Note: the PDK is modified. The flow below ran on IHP SG13G2 with a modified .lib file, in which the cells' delays, pin capacitances and power were randomly rescaled. The results are therefore not those of the original IHP SG13G2. The other PDK files (.lef, .gds, wire RC) are unchanged.

--- src/rtl/ctrl_mem_pkg.sv ---
// Shared types for the ctrl_mem read/write controllers: FSM state encoding and
// the run counter type (one bit wider than the memory address).
package ctrl_mem_pkg;

  localparam int unsigned CM_ADDR_W = 3;

  typedef enum logic [1:0] {
    IDLE  = 2'd0,
    READ  = 2'd1,
    DRAIN = 2'd2
  } state_t;

  typedef logic [CM_ADDR_W:0] cnt_t;

endpackage

--- src/rtl/ctrl_mem_rd_buf.sv ---
// Two-entry output FIFO for ctrl_mem_read, plus its overflow/underflow checker.
// With CTRL_MEM_READ_LAST_EN defined each entry also carries a last flag.
module ctrl_mem_rd_buf #(
  parameter int DATA_WIDTH = 16
) (
  input  logic                  clk,
  input  logic                  reset,
  input  logic                  push,
  input  logic [DATA_WIDTH-1:0] push_data,
`ifdef CTRL_MEM_READ_LAST_EN
  input  logic                  push_last,
  output logic                  head_last,
`endif
  input  logic                  pop,
  output logic [DATA_WIDTH-1:0] head_data,
  output logic [1:0]            occ
);

  logic [DATA_WIDTH-1:0] r_data [2];
`ifdef CTRL_MEM_READ_LAST_EN
  logic                  r_last [2];
`endif
  logic                  r_head;
  logic                  r_tail;
  logic [1:0]            r_occ;

  // storage, pointers and occupancy; simultaneous push/pop leaves occupancy unchanged
  always_ff @(posedge clk) begin
    if (reset) begin
      r_data[0] <= '0;
      r_data[1] <= '0;
`ifdef CTRL_MEM_READ_LAST_EN
      r_last[0] <= 1'b0;
      r_last[1] <= 1'b0;
`endif
      r_head    <= 1'b0;
      r_tail    <= 1'b0;
      r_occ     <= 2'd0;
    end else begin
      if (push) begin
        r_data[r_tail] <= push_data;
`ifdef CTRL_MEM_READ_LAST_EN
        r_last[r_tail] <= push_last;
`endif
        r_tail         <= ~r_tail;
      end
      if (pop) begin
        r_head <= ~r_head;
      end
      case ({push, pop})
        2'b10:   r_occ <= r_occ + 2'd1;
        2'b01:   r_occ <= r_occ - 2'd1;
        default: r_occ <= r_occ;
      endcase
    end
  end

  assign head_data = r_data[r_head];
`ifdef CTRL_MEM_READ_LAST_EN
  assign head_last = r_last[r_head];
`endif
  assign occ       = r_occ;

  ctrl_mem_rd_buf_chk u_chk (
    .clk   (clk),
    .reset (reset),
    .push  (push),
    .pop   (pop),
    .occ   (r_occ)
  );

endmodule

// Occupancy checker for the two-entry buffer.
module ctrl_mem_rd_buf_chk (
  input logic       clk,
  input logic       reset,
  input logic       push,
  input logic       pop,
  input logic [1:0] occ
);

  // a push into a full buffer without a pop, or a pop from empty, is a design error
  always_ff @(posedge clk) begin
    if (!reset) begin
      assert (!(push && !pop && (occ == 2'd2))) else $error("ctrl_mem_rd_buf overflow");
      assert (!(pop && (occ == 2'd0)))          else $error("ctrl_mem_rd_buf underflow");
    end
  end

endmodule

--- src/rtl/ctrl_mem_read.sv ---
// Streams MEM_SIZE words from a 1-cycle-latency memory over a valid/ready master.
// Optional m_last output is enabled by defining CTRL_MEM_READ_LAST_EN.
module ctrl_mem_read
  import ctrl_mem_pkg::*;
#(
  parameter int MEM_ADDR_WIDTH = CM_ADDR_W,
  parameter int MEM_SIZE       = 8,
  parameter int DATA_WIDTH     = 16
) (
  input  logic                      clk,
  input  logic                      reset,
  input  logic                      start,
  input  logic [DATA_WIDTH-1:0]     mem_rd_data,
  output logic [MEM_ADDR_WIDTH-1:0] mem_addr,
  output logic                      mem_rd_en,
  output logic [DATA_WIDTH-1:0]     m_data,
  output logic                      m_valid,
`ifdef CTRL_MEM_READ_LAST_EN
  output logic                      m_last,
`endif
  input  logic                      m_ready,
  output logic                      busy,
  output logic                      done
);

  localparam cnt_t                      LAST_CNT  = cnt_t'(MEM_SIZE - 1);
  localparam logic [MEM_ADDR_WIDTH-1:0] LAST_ADDR = MEM_ADDR_WIDTH'(MEM_SIZE - 1);

  state_t                    r_state;
  state_t                    w_state_nxt;
  cnt_t                      r_issue_cnt;
  cnt_t                      r_accept_cnt;
  logic [MEM_ADDR_WIDTH-1:0] r_addr;
  logic                      r_inflight;
  logic                      r_done;
  logic [1:0]                w_occ;
  logic [2:0]                w_fill;
  logic [DATA_WIDTH-1:0]     w_head;
  logic                      w_pop;
  logic                      w_issue;
  logic                      w_last_issue;
  logic                      w_last_pop;
`ifdef CTRL_MEM_READ_LAST_EN
  logic                      r_inflight_last;
  logic                      w_head_last;
`endif

  // Words already buffered or in flight, minus the one leaving now, must leave room.
  assign w_pop   = (w_occ != 2'd0) && m_ready;
  assign w_fill  = {1'b0, w_occ} + {2'b00, r_inflight};
  assign w_issue = (r_state == READ) && (w_fill <= ({2'b00, w_pop} + 3'd1));

  // next-state logic
  always_comb begin
    w_state_nxt  = r_state;
    w_last_issue = w_issue && (r_issue_cnt == LAST_CNT);
    w_last_pop   = w_pop && (r_accept_cnt == LAST_CNT);
    case (r_state)
      IDLE:    if (start) w_state_nxt = READ;  else w_state_nxt = IDLE;
      READ:    if (w_last_issue) w_state_nxt = DRAIN; else w_state_nxt = READ;
      DRAIN:   if (w_last_pop) w_state_nxt = IDLE;  else w_state_nxt = DRAIN;
      default: w_state_nxt = IDLE;
    endcase
  end

  // state, counters, address and in-flight tracking
  always_ff @(posedge clk) begin
    if (reset) begin
      r_state      <= IDLE;
      r_issue_cnt  <= '0;
      r_accept_cnt <= '0;
      r_addr       <= '0;
      r_inflight   <= 1'b0;
      r_done       <= 1'b0;
    end else begin
      r_state    <= w_state_nxt;
      r_inflight <= w_issue;
      r_done     <= (r_state == DRAIN) && w_last_pop;
      if ((r_state == IDLE) && start) begin
        r_issue_cnt  <= '0;
        r_accept_cnt <= '0;
        r_addr       <= '0;
      end else begin
        if (w_issue) begin
          r_issue_cnt <= r_issue_cnt + cnt_t'(1);
          r_addr      <= (r_addr == LAST_ADDR) ? '0 : r_addr + MEM_ADDR_WIDTH'(1);
        end
        if (w_pop) begin
          r_accept_cnt <= r_accept_cnt + cnt_t'(1);
        end
      end
    end
  end

`ifdef CTRL_MEM_READ_LAST_EN
  // remembers whether the word in flight came from the final address
  always_ff @(posedge clk) begin
    if (reset) begin
      r_inflight_last <= 1'b0;
    end else begin
      r_inflight_last <= w_issue && (r_addr == LAST_ADDR);
    end
  end
`endif

  ctrl_mem_rd_buf #(
    .DATA_WIDTH (DATA_WIDTH)
  ) u_buf (
    .clk       (clk),
    .reset     (reset),
    .push      (r_inflight),
    .push_data (mem_rd_data),
`ifdef CTRL_MEM_READ_LAST_EN
    .push_last (r_inflight_last),
    .head_last (w_head_last),
`endif
    .pop       (w_pop),
    .head_data (w_head),
    .occ       (w_occ)
  );

  assign mem_addr  = r_addr;
  assign mem_rd_en = w_issue;
  assign m_data    = w_head;
  assign m_valid   = (w_occ != 2'd0);
`ifdef CTRL_MEM_READ_LAST_EN
  assign m_last    = w_head_last;
`endif
  assign busy      = (r_state != IDLE);
  assign done      = r_done;

endmodule

--- config.mk ---
export PLATFORM = ihp-sg13g2
export DESIGN_NAME = ctrl_mem_read
export DESIGN_NICKNAME = d
export VERILOG_FILES = /design/src/rtl/ctrl_mem_pkg.sv /design/src/rtl/ctrl_mem_rd_buf.sv /design/src/rtl/ctrl_mem_read.sv
export SDC_FILE = /design/constraint.sdc
export NUM_CORES = 1
export LEC_CHECK = 0
export BUFFER_PORTS_ARGS = -buffer_cell sg13g2_buf_2
export CORE_MARGIN = 22
export CORE_UTILIZATION = 52
export CTS_BUF_LIST = sg13g2_buf_8 sg13g2_buf_16
export DETAILED_ROUTE_END_ITERATION = 8
export LIB_FILES = /design/modified/sg13g2_stdcell_typ_1p20V_25C.lib
export PLACE_DENSITY = 0.82
export SLEW_MARGIN = 0
export SYNTH_ARGS = -nofsm -noshare
export SYNTH_HDL_FRONTEND = slang
export SYNTH_SLANG_ARGS = --single-unit
--- constraint.sdc ---
create_clock -name clk -period 0.8 [get_ports clk]
set_input_delay 0.08 -clock clk [delete_from_list [all_inputs] [get_ports clk]]
set_output_delay 0.08 -clock clk [all_outputs]
set_load 0.05 [all_outputs]
--- ihp-sg13g2_excerpts/config.mk ---
# Excerpt of ihp-sg13g2/config.mk
# A value set with ?= is a default, which the design's own settings replace.
export DONT_USE_CELLS += \
sg13g2_lgcp_1 \
sg13g2_sighold \
sg13g2_slgcp_1 \
sg13g2_dfrbp_2
export IO_PLACER_V ?= Metal2
export IO_PLACER_H ?= Metal3
export MIN_ROUTING_LAYER    ?= Metal2
export MAX_ROUTING_LAYER    ?= Metal5
--- ihp-sg13g2_excerpts/tech.lef ---
# Excerpt of ihp-sg13g2/lef/sg13g2_tech.lef
LAYER Metal2
  TYPE ROUTING ;
  DIRECTION VERTICAL ;
  PITCH 0.48 ;
  WIDTH 0.20 ;
END Metal2
LAYER Metal3
  TYPE ROUTING ;
  DIRECTION HORIZONTAL ;
  PITCH 0.42 ;
  WIDTH 0.20 ;
END Metal3
LAYER Metal4
  TYPE ROUTING ;
  DIRECTION VERTICAL ;
  PITCH 0.48 ;
  WIDTH 0.20 ;
END Metal4
LAYER Metal5
  TYPE ROUTING ;
  DIRECTION HORIZONTAL ;
  PITCH 0.42 ;
  WIDTH 0.20 ;
END Metal5
# Excerpt of ihp-sg13g2/lef/sg13g2_stdcell.lef
SITE CoreSite
  CLASS CORE ;
  SIZE 0.48 BY 3.78 ;
END CoreSite
--- ihp-sg13g2_excerpts/setRC.tcl ---
# Excerpt of ihp-sg13g2/setRC.tcl
# kohm/um and pF/um, for estimates until the routed wires are extracted.
set_layer_rc -layer Metal2 -resistance 2.53519E-03 -capacitance 1.69121E-04
set_layer_rc -layer Metal3 -resistance 1.54329E-03 -capacitance 1.82832E-04
set_layer_rc -layer Metal4 -resistance 6.31424E-04 -capacitance 1.66454E-04
set_layer_rc -layer Metal5 -resistance 6.84051E-04 -capacitance 8.57431E-05
set_wire_rc -signal -resistance 2.07259E-03 -capacitance 1.73072E-04
set_wire_rc -clock -resistance 2.48603E-03 -capacitance 1.44812E-04
--- ihp-sg13g2_excerpts/modified/cells.lib ---
/* Modified .lib (not the original IHP SG13G2 values) */
/* An excerpt, not the whole library; the values are the modified ones that the flow read. It holds,
   for a selection of cell families, the type with the most total area after synthesis of the first
   run. Some cells of the worst setup path after synthesis of the first run are included. Delay
   tables are given for some arcs of that path, cut to the rows and columns near its slews and
   loads. The other tables are samples, cut to their first index points. Everything else is left
   out. */
/* /design/modified/sg13g2_stdcell_typ_1p20V_25C.lib (modified) */
library (sg13g2_stdcell_typ_1p20V_25C) {
  delay_model : table_lookup;
  capacitive_load_unit (1,pf);
  leakage_power_unit : "1pW";
  time_unit : "1ns";
  voltage_unit : "1V";
  input_threshold_pct_fall : 50;
  input_threshold_pct_rise : 50;
  nom_voltage : 1.2;
  output_threshold_pct_fall : 50;
  output_threshold_pct_rise : 50;
  slew_lower_threshold_pct_fall : 20;
  slew_lower_threshold_pct_rise : 20;
  slew_upper_threshold_pct_fall : 80;
  slew_upper_threshold_pct_rise : 80;
  power_lut_template (POWER_7x7ds1) {
    variable_1 : input_transition_time;
    variable_2 : total_output_net_capacitance;
  }
  lu_table_template (TIMING_DELAY_7x7ds1) {
    variable_1 : input_net_transition;
    variable_2 : total_output_net_capacitance;
  }
  power_lut_template (passive_POWER_7x1ds1) {
    variable_1 : input_transition_time;
  }
  cell (sg13g2_a21oi_1) {
    area : 9.072;
    cell_leakage_power : 122.49;
    pin (Y) {
      direction : "output";
      function : "!((A1*A2)+B1)";
    }
    pin (A1) {
      direction : "input";
      capacitance : 0.00274267;
      rise_capacitance : 0.00271719;
      fall_capacitance : 0.00276815;
    }
    pin (A2) {
      direction : "input";
      capacitance : 0.00277504;
      rise_capacitance : 0.0028172;
      fall_capacitance : 0.00273288;
    }
    pin (B1) {
      direction : "input";
      capacitance : 0.00261924;
      rise_capacitance : 0.00268341;
      fall_capacitance : 0.00255509;
    }
  }
  cell (sg13g2_a21oi_2) {
    area : 14.5152;
    pin (Y) {
      direction : "output";
      function : "!((A1*A2)+B1)";
      timing () {
        related_pin : "A2";
        timing_sense : negative_unate;
        timing_type : combinational;
        cell_fall (TIMING_DELAY_7x7ds1) {
          index_1 ("0.0186, 0.0966");
          index_2 ("0.001, 0.0468");
          values ( \
            "0.0240278, 0.0813757", \
            "0.0405333, 0.103434" \
          );
        }
      }
    }
    pin (A1) {
      direction : "input";
      capacitance : 0.00528987;
      rise_capacitance : 0.00523988;
      fall_capacitance : 0.00533984;
    }
    pin (A2) {
      direction : "input";
      capacitance : 0.00553305;
      rise_capacitance : 0.00561594;
      fall_capacitance : 0.00545017;
    }
    pin (B1) {
      direction : "input";
      capacitance : 0.0051325;
      rise_capacitance : 0.0052613;
      fall_capacitance : 0.00500369;
    }
  }
  cell (sg13g2_and4_1) {
    area : 14.5152;
    cell_leakage_power : 153.428;
    pin (X) {
      direction : "output";
      function : "(A*B*C*D)";
      timing () {
        related_pin : "A";
        timing_sense : positive_unate;
        timing_type : combinational;
        cell_rise (TIMING_DELAY_7x7ds1) {
          index_1 ("0.0186, 0.0966");
          index_2 ("0.001, 0.0234, 0.039");
          values ( \
            "0.0705455, 0.121923, 0.150175", \
            "0.0891932, 0.140996, 0.169198" \
          );
        }
      }
    }
    pin (A) {
      direction : "input";
      capacitance : 0.00329398;
      rise_capacitance : 0.0032754;
      fall_capacitance : 0.00331256;
    }
    pin (B) {
      direction : "input";
      capacitance : 0.00346915;
      rise_capacitance : 0.00351706;
      fall_capacitance : 0.00342122;
    }
    pin (C) {
      direction : "input";
      capacitance : 0.00346275;
      rise_capacitance : 0.00352361;
      fall_capacitance : 0.0034019;
    }
    pin (D) {
      direction : "input";
      capacitance : 0.00347382;
      rise_capacitance : 0.00354779;
      fall_capacitance : 0.00339983;
    }
  }
  cell (sg13g2_buf_8) {
    area : 23.5872;
    cell_leakage_power : 671.909;
    pin (X) {
      direction : "output";
      function : "A";
      timing () {
        related_pin : "A";
        timing_sense : positive_unate;
        timing_type : combinational;
        cell_rise (TIMING_DELAY_7x7ds1) {
          index_1 ("0.0966, 0.174");
          index_2 ("0.001, 0.1872");
          values ( \
            "0.0880578, 0.157633", \
            "0.111179, 0.182601" \
          );
        }
      }
    }
    pin (A) {
      direction : "input";
      capacitance : 0.00976499;
      rise_capacitance : 0.00992809;
      fall_capacitance : 0.0096019;
    }
  }
  cell (sg13g2_dfrbpq_1) {
    area : 48.9888;
    cell_leakage_power : 576.883;
    pin (Q) {
      direction : "output";
      function : "IQ";
      timing () {
        related_pin : "CLK";
        timing_sense : non_unate;
        timing_type : rising_edge;
        cell_rise (TIMING_DELAY_7x7ds1) {
          index_1 ("0.0186, 0.0966");
          index_2 ("0.001, 0.0234");
          values ( \
            "0.114108, 0.161736", \
            "0.141535, 0.189582" \
          );
        }
      }
    }
    pin (CLK) {
      direction : "input";
      capacitance : 0.00290816;
      rise_capacitance : 0.00311782;
      fall_capacitance : 0.00266357;
      internal_power () {
        rise_power (passive_POWER_7x1ds1) {
          index_1 ("0.0186, 0.0966, 0.174");
          values ( \
            "0.00706995, 0.00682272, 0.00683962" \
          );
        }
      }
    }
    pin (D) {
      direction : "input";
      capacitance : 0.0014906;
      rise_capacitance : 0.00148001;
      fall_capacitance : 0.00150121;
    }
    pin (RESET_B) {
      direction : "input";
      capacitance : 0.00534099;
      rise_capacitance : 0.00535142;
      fall_capacitance : 0.0053323;
    }
    ff (IQ,IQN) {
      clear : "RESET_B'";
      clocked_on : "CLK";
      next_state : "D";
    }
  }
  cell (sg13g2_inv_1) {
    area : 5.4432;
    cell_leakage_power : 84.4243;
    pin (Y) {
      direction : "output";
      function : "!(A)";
      timing () {
        related_pin : "A";
        timing_sense : negative_unate;
        timing_type : combinational;
        cell_fall (TIMING_DELAY_7x7ds1) {
          index_1 ("0.0186, 0.0966");
          index_2 ("0.0234, 0.039, 0.0648");
          values ( \
            "0.061326, 0.0906168, 0.138997", \
            "0.100172, 0.13216, 0.181611" \
          );
        }
      }
    }
    pin (A) {
      direction : "input";
      capacitance : 0.00283878;
      rise_capacitance : 0.00289001;
      fall_capacitance : 0.00278755;
    }
  }
  cell (sg13g2_mux2_1) {
    area : 18.144;
    cell_leakage_power : 167.511;
    pin (X) {
      direction : "output";
      function : "(!S*A0)+(S*A1)";
      timing () {
        related_pin : "A0";
        timing_sense : positive_unate;
        timing_type : combinational;
        cell_rise (TIMING_DELAY_7x7ds1) {
          index_1 ("0.0186, 0.0966, 0.174");
          index_2 ("0.001, 0.0234, 0.039");
          values ( \
            "0.0606548, 0.114873, 0.148953", \
            "0.08792, 0.142394, 0.176548", \
            "0.106474, 0.161633, 0.195897" \
          );
        }
      }
      internal_power () {
        related_pin : "S";
        rise_power (POWER_7x7ds1) {
          index_1 ("0.0186, 0.0966");
          index_2 ("0.001, 0.0234, 0.039");
          values ( \
            "0.00998445, 0.0104031, 0.0104334", \
            "0.00988397, 0.0102814, 0.0103456" \
          );
        }
      }
    }
    pin (A0) {
      direction : "input";
      capacitance : 0.00322544;
      rise_capacitance : 0.00327469;
      fall_capacitance : 0.00317617;
    }
    pin (A1) {
      direction : "input";
      capacitance : 0.00334615;
      rise_capacitance : 0.0033952;
      fall_capacitance : 0.00329709;
    }
    pin (S) {
      direction : "input";
      capacitance : 0.00585836;
      rise_capacitance : 0.00591204;
      fall_capacitance : 0.00580467;
    }
  }
  cell (sg13g2_nand2_1) {
    area : 7.2576;
    cell_leakage_power : 92.62;
    pin (Y) {
      direction : "output";
      function : "!(A*B)";
      internal_power () {
        related_pin : "B";
        rise_power (POWER_7x7ds1) {
          index_1 ("0.0186, 0.0966, 0.174");
          index_2 ("0.001, 0.0234");
          values ( \
            "0.00132352, 0.00142363", \
            "0.00122002, 0.00133127", \
            "0.00129895, 0.00128942" \
          );
        }
      }
    }
    pin (A) {
      direction : "input";
      capacitance : 0.00372285;
      rise_capacitance : 0.00377666;
      fall_capacitance : 0.00366904;
    }
    pin (B) {
      direction : "input";
      capacitance : 0.00384177;
      rise_capacitance : 0.00399388;
      fall_capacitance : 0.00368966;
    }
  }
  cell (sg13g2_nand2b_1) {
    area : 9.072;
    pin (Y) {
      direction : "output";
      function : "!(!A_N*B)";
      timing () {
        related_pin : "A_N";
        timing_sense : positive_unate;
        timing_type : combinational;
        cell_rise (TIMING_DELAY_7x7ds1) {
          index_1 ("0.0186, 0.0966");
          index_2 ("0.001, 0.0234");
          values ( \
            "0.0375047, 0.0846454", \
            "0.0615176, 0.109069" \
          );
        }
      }
    }
    pin (A_N) {
      direction : "input";
      capacitance : 0.00289241;
      rise_capacitance : 0.00293101;
      fall_capacitance : 0.00285382;
    }
    pin (B) {
      direction : "input";
      capacitance : 0.00390273;
      rise_capacitance : 0.00405539;
      fall_capacitance : 0.00375008;
    }
  }
  cell (sg13g2_nor2b_1) {
    area : 9.072;
    cell_leakage_power : 178.453;
    pin (Y) {
      direction : "output";
      function : "!(A+!B_N)";
      timing () {
        related_pin : "A";
        timing_sense : negative_unate;
        timing_type : combinational;
        cell_rise (TIMING_DELAY_7x7ds1) {
          index_1 ("0.0186, 0.0966, 0.174");
          index_2 ("0.001, 0.0234, 0.039");
          values ( \
            "0.0201335, 0.0958102, 0.147206", \
            "0.0332048, 0.115915, 0.167377", \
            "0.0402513, 0.134977, 0.18725" \
          );
        }
      }
    }
    pin (A) {
      direction : "input";
      capacitance : 0.0032743;
      rise_capacitance : 0.00335707;
      fall_capacitance : 0.00319153;
    }
    pin (B_N) {
      direction : "input";
      capacitance : 0.00253784;
      rise_capacitance : 0.00257167;
      fall_capacitance : 0.00250403;
    }
  }
  cell (sg13g2_o21ai_1) {
    area : 9.072;
    cell_leakage_power : 134.238;
    pin (Y) {
      direction : "output";
      function : "!((A1+A2)*B1)";
      timing () {
        related_pin : "A1";
        timing_sense : negative_unate;
        timing_type : combinational;
        cell_rise (TIMING_DELAY_7x7ds1) {
          index_1 ("0.0186, 0.0966");
          index_2 ("0.001, 0.0234, 0.039");
          values ( \
            "0.046789, 0.156539, 0.231689", \
            "0.0667438, 0.179222, 0.25457" \
          );
        }
      }
    }
    pin (A1) {
      direction : "input";
      capacitance : 0.00448416;
      rise_capacitance : 0.00460736;
      fall_capacitance : 0.00436096;
    }
    pin (A2) {
      direction : "input";
      capacitance : 0.004443;
      rise_capacitance : 0.00469163;
      fall_capacitance : 0.00419437;
    }
    pin (B1) {
      direction : "input";
      capacitance : 0.00426881;
      rise_capacitance : 0.00438849;
      fall_capacitance : 0.00414912;
    }
  }
  cell (sg13g2_or3_1) {
    area : 12.7008;
    cell_leakage_power : 95.0999;
    pin (X) {
      direction : "output";
      function : "(A+B+C)";
      timing () {
        related_pin : "A";
        timing_sense : positive_unate;
        timing_type : combinational;
        cell_rise (TIMING_DELAY_7x7ds1) {
          index_1 ("0.0186, 0.0966");
          index_2 ("0.001, 0.0234, 0.039");
          values ( \
            "0.045835, 0.0938599, 0.124894", \
            "0.0748638, 0.123169, 0.154174" \
          );
        }
      }
    }
    pin (A) {
      direction : "input";
      capacitance : 0.00267206;
      rise_capacitance : 0.00268295;
      fall_capacitance : 0.00266117;
    }
    pin (B) {
      direction : "input";
      capacitance : 0.00260346;
      rise_capacitance : 0.00264131;
      fall_capacitance : 0.00256561;
    }
    pin (C) {
      direction : "input";
      capacitance : 0.00247517;
      rise_capacitance : 0.00257437;
      fall_capacitance : 0.00237598;
    }
  }
  cell (sg13g2_tiehi) {
    area : 7.2576;
    cell_leakage_power : 48.1949;
    pin (L_HI) {
      direction : "output";
      function : "1";
    }
  }
  cell (sg13g2_xor2_1) {
    area : 14.5152;
    cell_leakage_power : 199.602;
    pin (X) {
      direction : "output";
      function : "(A^B)";
      timing () {
        related_pin : "A";
        timing_sense : non_unate;
        timing_type : combinational;
        cell_rise (TIMING_DELAY_7x7ds1) {
          index_1 ("0.0186, 0.0966");
          index_2 ("0.001, 0.0234, 0.039");
          values ( \
            "0.0622498, 0.202107, 0.297895", \
            "0.09258, 0.237193, 0.333293" \
          );
        }
      }
    }
    pin (A) {
      direction : "input";
      capacitance : 0.00626234;
      rise_capacitance : 0.00633688;
      fall_capacitance : 0.0061878;
    }
    pin (B) {
      direction : "input";
      capacitance : 0.00559781;
      rise_capacitance : 0.00568628;
      fall_capacitance : 0.00550935;
    }
  }
}
The following results are with the modified .lib, not the original.
; The excerpt's cells in the synthesized netlist of the first run
[synth_cells_by_type]
columns = cell, count, area_um2
row1 = dfrbpq_1, 52, 2547.4
row2 = mux2_1, 32, 580.6
row3 = nand2_1, 37, 268.5
row4 = a21oi_1, 22, 199.6
row5 = nor2b_1, 18, 163.3
row6 = o21ai_1, 9, 81.6
row7 = xor2_1, 5, 72.6
row8 = or3_1, 5, 63.5
row9 = buf_8, 2, 47.2
row10 = a21oi_2, 3, 43.5
row11 = inv_1, 6, 32.7
row12 = and4_1, 2, 29.0
row13 = nand2b_1, 3, 27.2
row14 = tiehi, 1, 7.3
row15 = types not in the excerpt (13), 37, 348.4
row16 = all cells, 234, 4512.4

; Worst setup path after synthesis of the first run, arc by arc
; Ideal clock, no wire load.
[synth_path_start]
path_type = reg2out
launch_clock_arrival_ns = 0.0000
[synth_path_arcs]
columns = cell, arc, edge_in_out, in_slew_ns, fanout, output_load_pF, arc_delay_ns
row1 = dfrbpq_1, CLK to Q, rise to rise, 0.0000, 5, 0.0164, 0.1403
row2 = nand2b_1, A_N to Y, rise to rise, 0.0558, 1, 0.0056, 0.0587
row3 = a21oi_2, A2 to Y, rise to fall, 0.0263, 3, 0.0121, 0.0397
row4 = o21ai_1, A1 to Y, fall to rise, 0.0367, 3, 0.0213, 0.1515
row5 = buf_8, A to X, rise to rise, 0.1694, 10, 0.0353, 0.1229
row6 = inv_1, A to Y, rise to fall, 0.0354, 1, 0.0500, 0.1203
[synth_capture]
arrival_time_ns = 0.6334
required_time_ns = 0.7200
slack_ns = 0.0866

The following results are with the modified .lib, not the original.
==> impl_results.md, run 1 <==
* Remaining DRCs at 0
* Gate Count Post-Synth at roughly 230
* CP Launch Type: flop
* Hold Crit Depth at 3
* Reg-to-reg slack, setup at around 0.040 ns
* Psw at ~960 uW
* Post-DP HPWL at 6180 um
* CTS tree: done
* GRT Overall Usage at 0.0593
* Final Max Slew Viols at 0
* Synth area leader: dfrbpq_1
* Hold Crit Endpoint: u_buf.r_data[0][9]
* First-pass GRT wire length at 12300 um
* #FFs+latches synth at 52
* Tcrit/Tclk final at 0.982
* Worst r2r src: u_buf.occ[0]
* IO Pins at 43
* WS Path Type: reg2out
* Vias in the first global route at 1880
* HP Start: mem_rd_data[9]
* 1st-pass router iterations at 4
* Crit-path cells: buf_4 -> mux2_1 -> buf_4
* Placed instance count at 335
* Die height at 137 um
* Placer Congestion at 0.509
* Maxcap violations at 0
* Clock buffer count from CTS at 9
* ANT cells at 0
* Slew headroom at 0.911
* Slew at the pin closest to its max-slew limit at approximately 0.22 ns
* Root Buffer: buf_8
* I/O Buffers at 42
* Final setup margin at around 0.014 ns
* Worst reg2reg path endpoint: mem_addr[0]
* Final hold vios at 0
* Layout cell share with drive strength beyond 1 at 0.197
* Core area at 8400 sq um
* Fillers at ~410
* Hold Path Class: in2reg
* Max-fanout violation count at 0
* Final instance area at ~5700 sq um
* Arrival time worst endpoint at 0.71 ns
* Area of the multi-input gates at 1770 sq um
* Wire per inst at 22.4 um
* Non-filler instance count after layout at 355
* Number of antenna violations at the first check in global routing at 0
* Cts hold-fix bufs at 0
* Crit path largest cell delay at ~0.16 ns
* RSZ-0062 raised after global routing: yes
* Status: finished, final reports clean
* Die ar. at around 19000 sq um
* Layout Nets at 373
* Sequential Power Share at 0.545
* Via/cell ratio at 5.15
* Clock power frac at 0.353
* Max clock buf depth at 2
* Most numerous cell in the Yosys netlist: dfrbpq_1
* Largest net degree at the start of global routing at 9
* Power per standard cell area at 751 nW/um^2
* Top post-synthesis cells by area: dfrbpq_1, mux2_1, nand2_1, a21oi_1, nor2b_1
* CP max FO at 8
* Dominant synthesized flop cell: dfrbpq_1
* Worst vdd ir at ~7.8 mV
* Congestion Overflow GR at 0
* Post-synth cell types at 27
* CP max stage cell: mux2_1
* Share of the synthesized area in the top cell type at 0.565
* Mean post-synth cell area at about 19 sq um
* Fmax at between 1 and 1.5 GHz
* Req. time, crit path at 0.72 ns
* Sequential fraction of the synthesis area at 0.565
* Vias after detailed routing at 1828
* Final min period at 0.786 ns
* Effective utilization at floorplan at 0.537
* Crit-path most repeated cell: buf_4
* Placed instance area at between 5000 and 6000 sq um
* H-tree Lvls at 3
* Combinational Power Share at 0.102
* Clock slew at reported path FFs at 0.03 ns
* Tapcell Cnt at 0
* P_leak at 0.178 uW
* CP endpoint kind: output port
* Worst Skew at 0.00169 ns
* Int Pwr at 3330 uW
* Routed wire length at 7940 um
* FF+latch area at 2550 sq um
* Sw frac at 0.224
* Chip Width at around 140 um
* Pre-CTS WS at 0.0784 ns
* Synthesized cell area at 4510 sq um
* Setup-failing EPs final at 0
* Top cells by count, synth: dfrbpq_1, nand2_1, mux2_1
* Initial drt markers at 110
* Area Overhead vs Synth at 26.7%
* Row count at 24
* Worst R2R Path Depth at 7
* Clock latency on the worst-skew pair at 0.17 ns
* Number of synthesis warnings at 1
* # clock sinks at 52
* Antenna viol nets, final at 0
-- worst max-delay path by stage --
stage	end	cells after the start	start
after detailed placement	mem_rd_en	6	u_buf.occ[0]
after floorplan	mem_rd_en	5	u_buf.occ[0]
final	m_data[13]	3	flop
after CTS	mem_rd_en	6	u_buf.occ[0]
after global routing	mem_rd_en	6	u_buf.occ[0]
after global placement	mem_rd_en	6	u_buf.occ[0]
-- timing repair --
item	in CTS	in global routing
setup buffers	1	6
setup endpoints to repair	10	19
gates resized for setup	13	10
pin swaps	0	4
-- power groups by stage --
stage	clock [uW]	combinational, uW	sequential (uW)
after detailed placement	0	405	2360
after global placement	0	396	2360
after global routing	1630	477	2340
after floorplan	0	266	2360
final	1520	439	2340
after CTS	1540	423	2340
-- registers in the layout, summed over array words and instances (netlist names), named ones only --
name          count
done              1
mem_addr          3
r_accept_cnt      4
r_inflight        1
r_issue_cnt       4
r_state           2
u_buf.occ         2
u_buf.r_data     32
u_buf.r_head      1
u_buf.r_tail      1
-- final cells by class --
class,count,area share
inverters,7,0.00730
clock buffers,9,0.0371
flip-flops and latches,52,0.446
clock inverters,4,0.00381
multi-input cells,161,0.310
repair buffers,70,0.129
tie cells,52,0.0660
-- kinds of logic after synthesis --
kind of cell | Yosys count | share of synthesized area
simple gates | 87 | 0.166
flops | 52 | 0.565
compound gates | 35 | 0.0752
mux | 32 | 0.129
buf+inv | 20 | 0.0418
xor+xnor | 7 | 0.0225
other cells | 1 | 0.00161
-- per-stage QoR --
| step | utilization | TNS, ns | power [uW] | hold WS (ns) |
|---|---|---|---|---|
| after floorplan | - | 0 | 2620 | 0.147 |
| after global placement | 0.633 | 0 | 2750 | 0.196 |
| after detailed placement | 0.633 | 0 | 2760 | 0.201 |
| after CTS | 0.670 | -0.0120 | 4310 | 0.0319 |
| after global routing | 0.680 | -0.200 | 4450 | 0.0295 |
| final | 0.680 | 0 | 4290 | 0.0429 |
-- cell usage in the layout (no fill, tap or decap), types with 5 or more instances in the layout --
master     n
tiehi     52
a21oi_1   22
buf_4     18
mux2_1    32
nor2b_1   18
buf_1     20
dfrbpq_1  50
o21ai_1    9
buf_8     12
or3_1      5
nand2_1   37
inv_1      9
buf_2     29
nor2_1    10
xor2_1     5
-- critical path: cells and delay by family, from the launching register on --
kind                   cells  cell delay [ns]
muxes                      1             0.16
buffers and inverters      2             0.24
DFF                        1             0.14
-- layer usage --
metal / wire [um] / GRT usage
Metal2: 4640 / 0.163
Metal3: 3240 / 0.0848
Metal4: 62 / 0
Metal5: 0 / 0
No activity file was read; power rests on OpenSTA's default activity.
==> run 2, diff against run 1 <==
--- a/config.mk
+++ b/config.mk
@@ -5,6 +5,7 @@
 export SDC_FILE = /design/constraint.sdc
 export NUM_CORES = 1
 export LEC_CHECK = 0
+export ABC_AREA = 1
 export BUFFER_PORTS_ARGS = -buffer_cell sg13g2_buf_2
 export CORE_MARGIN = 22
 export CORE_UTILIZATION = 52
The following results are with the modified .lib, not the original.
==> impl_results.md, run 2 <==
* Status: finished, final reports clean (unchanged)
* Maxcap violations at 0 (unchanged)
* Most Crowded Layer GR: Metal2 (unchanged)
* Final Max Slew Viols at 0 (unchanged)
* Metal3 Use GR at 0.0808 (was 0.0848)
* Number of synthesis warnings at 1 (unchanged)
* Util after Layout at 0.665 (was 0.680)
* Clock buffer count from CTS at 9 (unchanged)
* Setup TNS at 0 ns (unchanged)
* Mean post-synth cell area at 16.8 sq um (was 19.3 sq um)
* Top post-synthesis cells by area: dfrbpq_1, o21ai_1, mux2_1, nand2_1, nor2_1 (was dfrbpq_1, mux2_1, nand2_1, a21oi_1, nor2b_1)
* Fillers at 421 (was 414)
* Die ar. at 19000 sq um (was 18800 sq um)
* Clock latency on the worst-skew pair at 0.17 ns (about the same)
* Wire per inst at 19.8 um (was 22.4 um)
* GRT Overall Usage at 0.0587 (was 0.0593)
* Share of the synthesized area in the top cell type at 0.556 (was 0.565)
* Via/cell ratio at 5.04 (was 5.15)
* Cts hold-fix bufs at 0 (unchanged)
* Gate Count Post-Synth at 273 (was 234)
* Crit path largest cell delay at 0.17 ns (was 0.16 ns)
* Vias after detailed routing at 1971 (was 1828)
* Leading registers by flop count: u_buf.r_data (32), r_accept_cnt (4), r_issue_cnt (4) (unchanged)
* P_leak at 0.190 uW (was 0.178 uW)
* Req. time, crit path at 0.72 ns (about the same)
* CP top delay family: buffers and inverters (unchanged)
* Largest net degree at the start of global routing at 9 (unchanged)
* Row count at 24 (unchanged)
* CTS tree: done (unchanged)
* Antenna viol nets, final at 0 (unchanged)
* Congestion Overflow GR at 0 (unchanged)
* CP Launch Type: flop (unchanged)
* CP max stage cell: dfrbpq_2 (was mux2_1)
* Effective utilization at floorplan at 0.539 (was 0.537)
* #FFs+latches synth at 52 (unchanged)
* Chip Width at 138 um (was 137 um)
* Clock slew at reported path FFs at 0.03 ns (about the same)
* ANT cells at 0 (unchanged)
* First-pass GRT wire length at 12400 um (was 12300 um)
* Crit-path cells: buf_8 -> mux2_1 -> buf_2 (was buf_4 -> mux2_1 -> buf_4)
* Max clock buf depth at 2 (unchanged)
* CP max FO at 8 (unchanged)
* Die height at 138 um (was 137 um)
* Dominant synthesized flop cell: dfrbpq_1 (unchanged)
* Tcrit/Tclk final at 0.952 (was 0.982)
* Number of flip-flops in the largest register at 32 (unchanged)
* WS Path Type: reg2out (unchanged)
* Non-filler instance count after layout at 391 (was 355)
* CP endpoint kind: output port (unchanged)
* Routed wire length at 7730 um (was 7940 um)
* Final min period at 0.762 ns (was 0.786 ns)
* H-tree Lvls at 3 (unchanged)
* Final hold vios at 0 (unchanged)
* RSZ-0062 raised after global routing: yes (unchanged)
* Synthesized cell area at 4580 sq um (was 4510 sq um)
* Vias in the first global route at 2036 (was 1880)
* Placer Congestion at 0.510 (was 0.509)
* GR Metal2 Demand/Resource at 0.165 (was 0.163)
* Worst vdd ir at 7.35 mV (was 7.81 mV)
* Most common cell after layout, fill and taps aside: tiehi (unchanged)
* Core area at 8490 sq um (was 8400 sq um)
* Tapcell Cnt at 0 (unchanged)
* Initial drt markers at 100 (was 110)
* Hold Path Class: in2reg (unchanged)
* Post-DP HPWL at 5920 um (was 6180 um)
* Most numerous cell in the Yosys netlist: dfrbpq_1 (unchanged)
* Metal4 Usage GRT at 0 (unchanged)
* Buf/Inv on CP at 2 (unchanged)
* Layout Nets at 409 (was 373)
* Synth area leader: dfrbpq_1 (unchanged)
* I/O Buffers at 42 (unchanged)
* Top cells by count, synth: dfrbpq_1, nand2_1, inv_1 (was dfrbpq_1, nand2_1, mux2_1)
* Area Overhead vs Synth at 23.4% (was 26.7%)
* Power per standard cell area at 785 nW/um^2 (was 751 nW/um^2)
* Most frequent cells in the layout: tiehi, dfrbpq_1, inv_1 (was tiehi, dfrbpq_1, nand2_1)
* 1st-pass router iterations at 4 (unchanged)
* Sequential fraction of the synthesis area at 0.556 (was 0.565)
* Slew headroom at 0.940 (was 0.911)
* Worst Skew at 0.00133 ns (was 0.00169 ns)
* Layout cell share with drive strength beyond 1 at 0.187 (was 0.197)
* Root Buffer: buf_8 (unchanged)
* Number of antenna violations at the first check in global routing at 0 (unchanged)
* # clock sinks at 52 (unchanged)
* Arrival time worst endpoint at 0.68 ns (was 0.71 ns)
* Post-synth cell types at 20 (was 27)
* Setup-failing EPs final at 0 (unchanged)
* IO Pins at 43 (unchanged)
* Fmax at 1.31 GHz (was 1.27 GHz)
* Slew at the pin closest to its max-slew limit at 0.149 ns (was 0.222 ns)
* Biggest register: u_buf.r_data (unchanged)
* Remaining DRCs at 0 (unchanged)
* Max-fanout violation count at 0 (unchanged)
* Placed instance count at 373 (was 335)
run 2: changes by cell type after synthesis, sizes merged, moves of 16 or more:
cell / delta
inv: +33
mux2: -16
nor2: +29
nor2b: -16
nor3: +21
o21ai: +24
run 2: repair_timing:
action                     CTS  global route
setup endpoints to repair   13            13
setup buffers                0             5
pin swaps                    0             1
gates resized for setup      9             5
cloned                       0             0
run 2: metrics by stage:
stage	power, uW	cell area, sq um	worst slack [ns]	hold WS, ns
final	4430	5650	0.0380	0.0654
after global routing	4600	5650	0.00229	0.0600
after CTS	4450	5580	0.000298	0.0538
after detailed placement	2910	5300	0.0955	0.198
after global placement	2900	5300	0.108	0.197
after floorplan	2790	4950	0.196	0.177
run 2: worst min-delay path, delay by kind of cell:
family / cells / cell delay [ns]
buf+inv: 2 / 0.09
compound gates: 1 / 0.04
run 2: area by class of cell:
type / instances / area, sq um / area share
sequential: 52 / 2550 / 0.451
tie: 52 / 377 / 0.0668
clock inverter: 4 / 21.8 / 0.00385
clock buffer: 9 / 212 / 0.0376
timing repair buffer: 62 / 635 / 0.112
inverter: 40 / 227 / 0.0401
multi-input combinational: 172 / 1630 / 0.288
run 2: routing by layer:
| layer | wire [um] | share of wire | vias up |
|---|---|---|---|
| Metal2 | 4520 | 0.58 | 848 |
| Metal4 | 110 | 0.014 | 0 |
| Metal1 | - | - | 1099 |
| Metal3 | 3100 | 0.40 | 24 |
| Metal5 | 0 | 0 | - |
run 2: kinds of logic after synthesis:
| family | count (synthesis) | synth area share |
|---|---|---|
| buffers and inverters | 48 | 0.0868 |
| muxes | 16 | 0.0634 |
| AOI/OAI and AO/OA | 46 | 0.0923 |
| xor gates and xnor gates | 3 | 0.00951 |
| DFF | 52 | 0.556 |
| other | 1 | 0.00158 |
| and+or+nand+nor | 107 | 0.190 |
run 2: worst paths after layout:
path         depth (start not counted)                 end  slack (ns)             from
max                                  3           m_data[6]        0.04             flop
min                                  3  u_buf.r_data[0][4]        0.07   mem_rd_data[4]
max reg2reg                          8         mem_addr[0]        0.15       r_inflight
min reg2reg                          2     r_accept_cnt[2]        0.21  r_accept_cnt[2]
run 2: power by group:
| group | internal (uW) | switching, uW | total [uW] |
|---|---|---|---|
| sequential | 2330 | 46.6 | 2370 |
| clock | 850 | 650 | 1500 |
| combinational | 219 | 340 | 559 |
| total | 3400 | 1040 | 4430 |
==> run 3, diff against run 2 <==
--- a/config.mk
+++ b/config.mk
@@ -16,4 +16,5 @@
 export SLEW_MARGIN = 0
 export SYNTH_ARGS = -nofsm -noshare
 export SYNTH_HDL_FRONTEND = slang
+export SYNTH_HIERARCHICAL = 1
 export SYNTH_SLANG_ARGS = --single-unit
The following results are with the modified .lib, not the original.
==> impl_results.md, run 3 <==
* Routed wl Metal3 at 3130 um (was 3100 um)
* Effective utilization at floorplan at 0.545 (was 0.539)
* Top cells by count, synth: nand2_1, dfrbpq_1, inv_1 (was dfrbpq_1, nand2_1, inv_1)
* Metal4 wire len at 94 um (was 110 um)
* Vias after detailed routing at 1948 (was 1971)
* Gate Count Post-Synth at 289 (was 273)
* First-pass GRT wire length at 12400 um (about the same)
* Mean post-synth cell area at 16.2 sq um (was 16.8 sq um)
* Routed wire length at 7610 um (was 7730 um)
* Post-DP HPWL at 6080 um (was 5920 um)
* Arrival time worst endpoint at 0.68 ns (about the same)
* Hold Path Class: in2reg (unchanged)
* Most numerous cell in the Yosys netlist: nand2_1 (was dfrbpq_1)
* Highest Signal Layer: Metal4 (unchanged)
* Chip Width at 139 um (was 138 um)
* Area Overhead vs Synth at 22.0% (was 23.4%)
* Cts hold-fix bufs at 0 (unchanged)
* Sequential fraction of the synthesis area at 0.545 (was 0.556)
* GRT Overall Usage at 0.0567 (was 0.0587)
* Max clock buf depth at 2 (unchanged)
* Routed length on Metal2 at 4380 um (was 4520 um)
* IO Pins at 43 (unchanged)
* Final min period at 0.756 ns (was 0.762 ns)
* Psw at 1080 uW (was 1040 uW)
* Congestion Overflow GR at 0 (unchanged)
* Slew headroom at 0.951 (was 0.940)
* Final Max Slew Viols at 0 (unchanged)
* Final hold vios at 0 (unchanged)
* #FFs+latches synth at 52 (unchanged)
* Share of the synthesized area in the top cell type at 0.545 (was 0.556)
* Slew at the pin closest to its max-slew limit at 0.124 ns (was 0.149 ns)
* Post-synth cell types at 24 (was 20)
* Die ar. at 19300 sq um (was 19000 sq um)
* Fillers at 424 (was 421)
* Tcrit/Tclk final at 0.945 (was 0.952)
* CP endpoint kind: output port (unchanged)
* CP max FO at 5 (was 8)
* Clock latency on the worst-skew pair at 0.17 ns (about the same)
* Die height at 139 um (was 138 um)
* Clock power frac at 0.330 (was 0.338)
* Remaining DRCs at 0 (unchanged)
* Max-fanout violation count at 0 (unchanged)
* Setup TNS at 0 ns (unchanged)
* Layout Nets at 420 (was 409)
* Dominant synthesized flop cell: dfrbpq_1 (unchanged)
* Vias in the first global route at 2079 (was 2036)
* Combinational Power Share at 0.141 (was 0.126)
* Setup-failing EPs final at 0 (unchanged)
* Most frequent cells in the layout: nand2_1, tiehi, dfrbpq_1 (was tiehi, dfrbpq_1, inv_1)
* Worst vdd ir at 8.76 mV (was 7.35 mV)
* Maxcap violations at 0 (unchanged)
* Biggest register: u_buf/r_data (was u_buf.r_data)
* Leading registers by flop count: u_buf/r_data (32), r_accept_cnt (4), r_issue_cnt (4) (was u_buf.r_data (32), r_accept_cnt (4), r_issue_cnt (4))
* Antenna viol nets, final at 0 (unchanged)
* 1st-pass router iterations at 4 (unchanged)
* CTS tree: done (unchanged)
* ANT cells at 0 (unchanged)
* Largest net degree at the start of global routing at 9 (unchanged)
* Wire per inst at 18.9 um (was 19.8 um)
* Number of antenna violations at the first check in global routing at 0 (unchanged)
* Initial drt markers at 75 (was 100)
* RSZ-0062 raised after global routing: no (was yes)
* Placer Congestion at 0.520 (was 0.510)
* Sequential Power Share at 0.529 (was 0.536)
* Tapcell Cnt at 0 (unchanged)
* Number of synthesis warnings at 4 (was 1)
* # clock sinks at 52 (unchanged)
* Req. time, crit path at 0.72 ns (about the same)
* Int Pwr at 3450 uW (was 3400 uW)
* Clock buffer count from CTS at 9 (unchanged)
* Via/cell ratio at 4.85 (was 5.04)
* Sw frac at 0.239 (was 0.234)
* CP Launch Type: flop (unchanged)
* Row count at 24 (unchanged)
* H-tree Lvls at 3 (unchanged)
* Clock slew at reported path FFs at 0.03 ns (about the same)
* Most common cell after layout, fill and taps aside: nand2_1 (was tiehi)
* Power per standard cell area at 794 nW/um^2 (was 785 nW/um^2)
* Util after Layout at 0.665 (about the same)
* Synth area leader: dfrbpq_1 (unchanged)
* P_leak at 0.193 uW (was 0.190 uW)
* Layout cell share with drive strength beyond 1 at 0.192 (was 0.187)
* I/O Buffers at 42 (unchanged)
* Status: finished, final reports clean (unchanged)
* Synthesized cell area at 4670 sq um (was 4580 sq um)
* Worst Skew at 0.00231 ns (was 0.00133 ns)
* Core area at 8580 sq um (was 8490 sq um)
* Number of flip-flops in the largest register at 32 (unchanged)
* WS Path Type: reg2out (unchanged)
* Fmax at 1.32 GHz (was 1.31 GHz)
* Top post-synthesis cells by area: dfrbpq_1, nand2_1, mux2_1, nor2_1, inv_1 (was dfrbpq_1, o21ai_1, mux2_1, nand2_1, nor2_1)
* Root Buffer: buf_8 (unchanged)
==> run 3: layer usage <==
layer	GRT usage	vias to the layer above
Metal5	0	-
Metal4	0	0
Metal3	0.0841	15
Metal2	0.151	814
Metal1	-	1119
==> run 3: metrics by stage <==
stage | hold WS (ns) | cells | cell area, sq um | worst slack [ns] | total power (uW)
after CTS | 0.0402 | 400 | 5660 | 0.00118 | 4560
after floorplan | 0.117 | 339 | 5040 | 0.0984 | 2860
after detailed placement | 0.203 | 387 | 5420 | 0.0673 | 3040
after global placement | 0.197 | 387 | 5420 | 0.0805 | 3020
after global routing | 0.0407 | 402 | 5700 | 0.00290 | 4730
final | 0.0548 | 402 | 5700 | 0.0439 | 4530
==> run 3: cells by family after synthesis <==
kind of cell | share of synthesized area
DFF | 0.545
xor gates and xnor gates | 0.00621
and+or+nand+nor | 0.236
other | 0.00311
buffers and inverters | 0.0819
AOI/OAI and AO/OA | 0.0656
muxes | 0.0621
==> run 3: worst max-delay path, cell delays in order (launching register included) <==
cell and delay (ns):
dfrbpq_2 0.17, buf_2 0.09, mux2_1 0.12, buf_2 0.13
==> run 3: area by class of cell <==
class / count / area [sq um] / area share
flip-flops and latches: 52 / 2550 / 0.447
multi-input cells: 187 / 1730 / 0.303
repair buffers: 60 / 601 / 0.105
tie cells: 52 / 377 / 0.0662
inverters: 38 / 214 / 0.0375
clock buffers: 9 / 212 / 0.0372
clock inverters: 4 / 21.8 / 0.00382
==> run 3: power groups by stage <==
stage	Combinational, uW	Sequential, uW	Clock, uW
after detailed placement	615	2420	0
final	639	2400	1500
after global routing	692	2400	1630
after floorplan	457	2400	0
after global placement	601	2420	0
after CTS	619	2400	1540
==> run 3: path summary, 6_finish.rpt <==
check	end	cells past startpoint	from	slack, ns
worst min-delay path	u_buf/r_data[1][0]	3	mem_rd_data[0]	0.05
worst max register to register	r_issue_cnt[0]	8	r_inflight	0.08
worst max-delay path	m_data[11]	3	flop	0.04
worst min register to register	u_buf/r_data[0][13]	2	u_buf/r_data[0][13]	0.21
==> run 3: what timing repair did <==
item | in CTS | in global routing
pin swaps | 0 | 0
endpoints found under the setup margin | 12 | 21
setup buffers | 0 | 2
gates resized for setup | 2 | 6
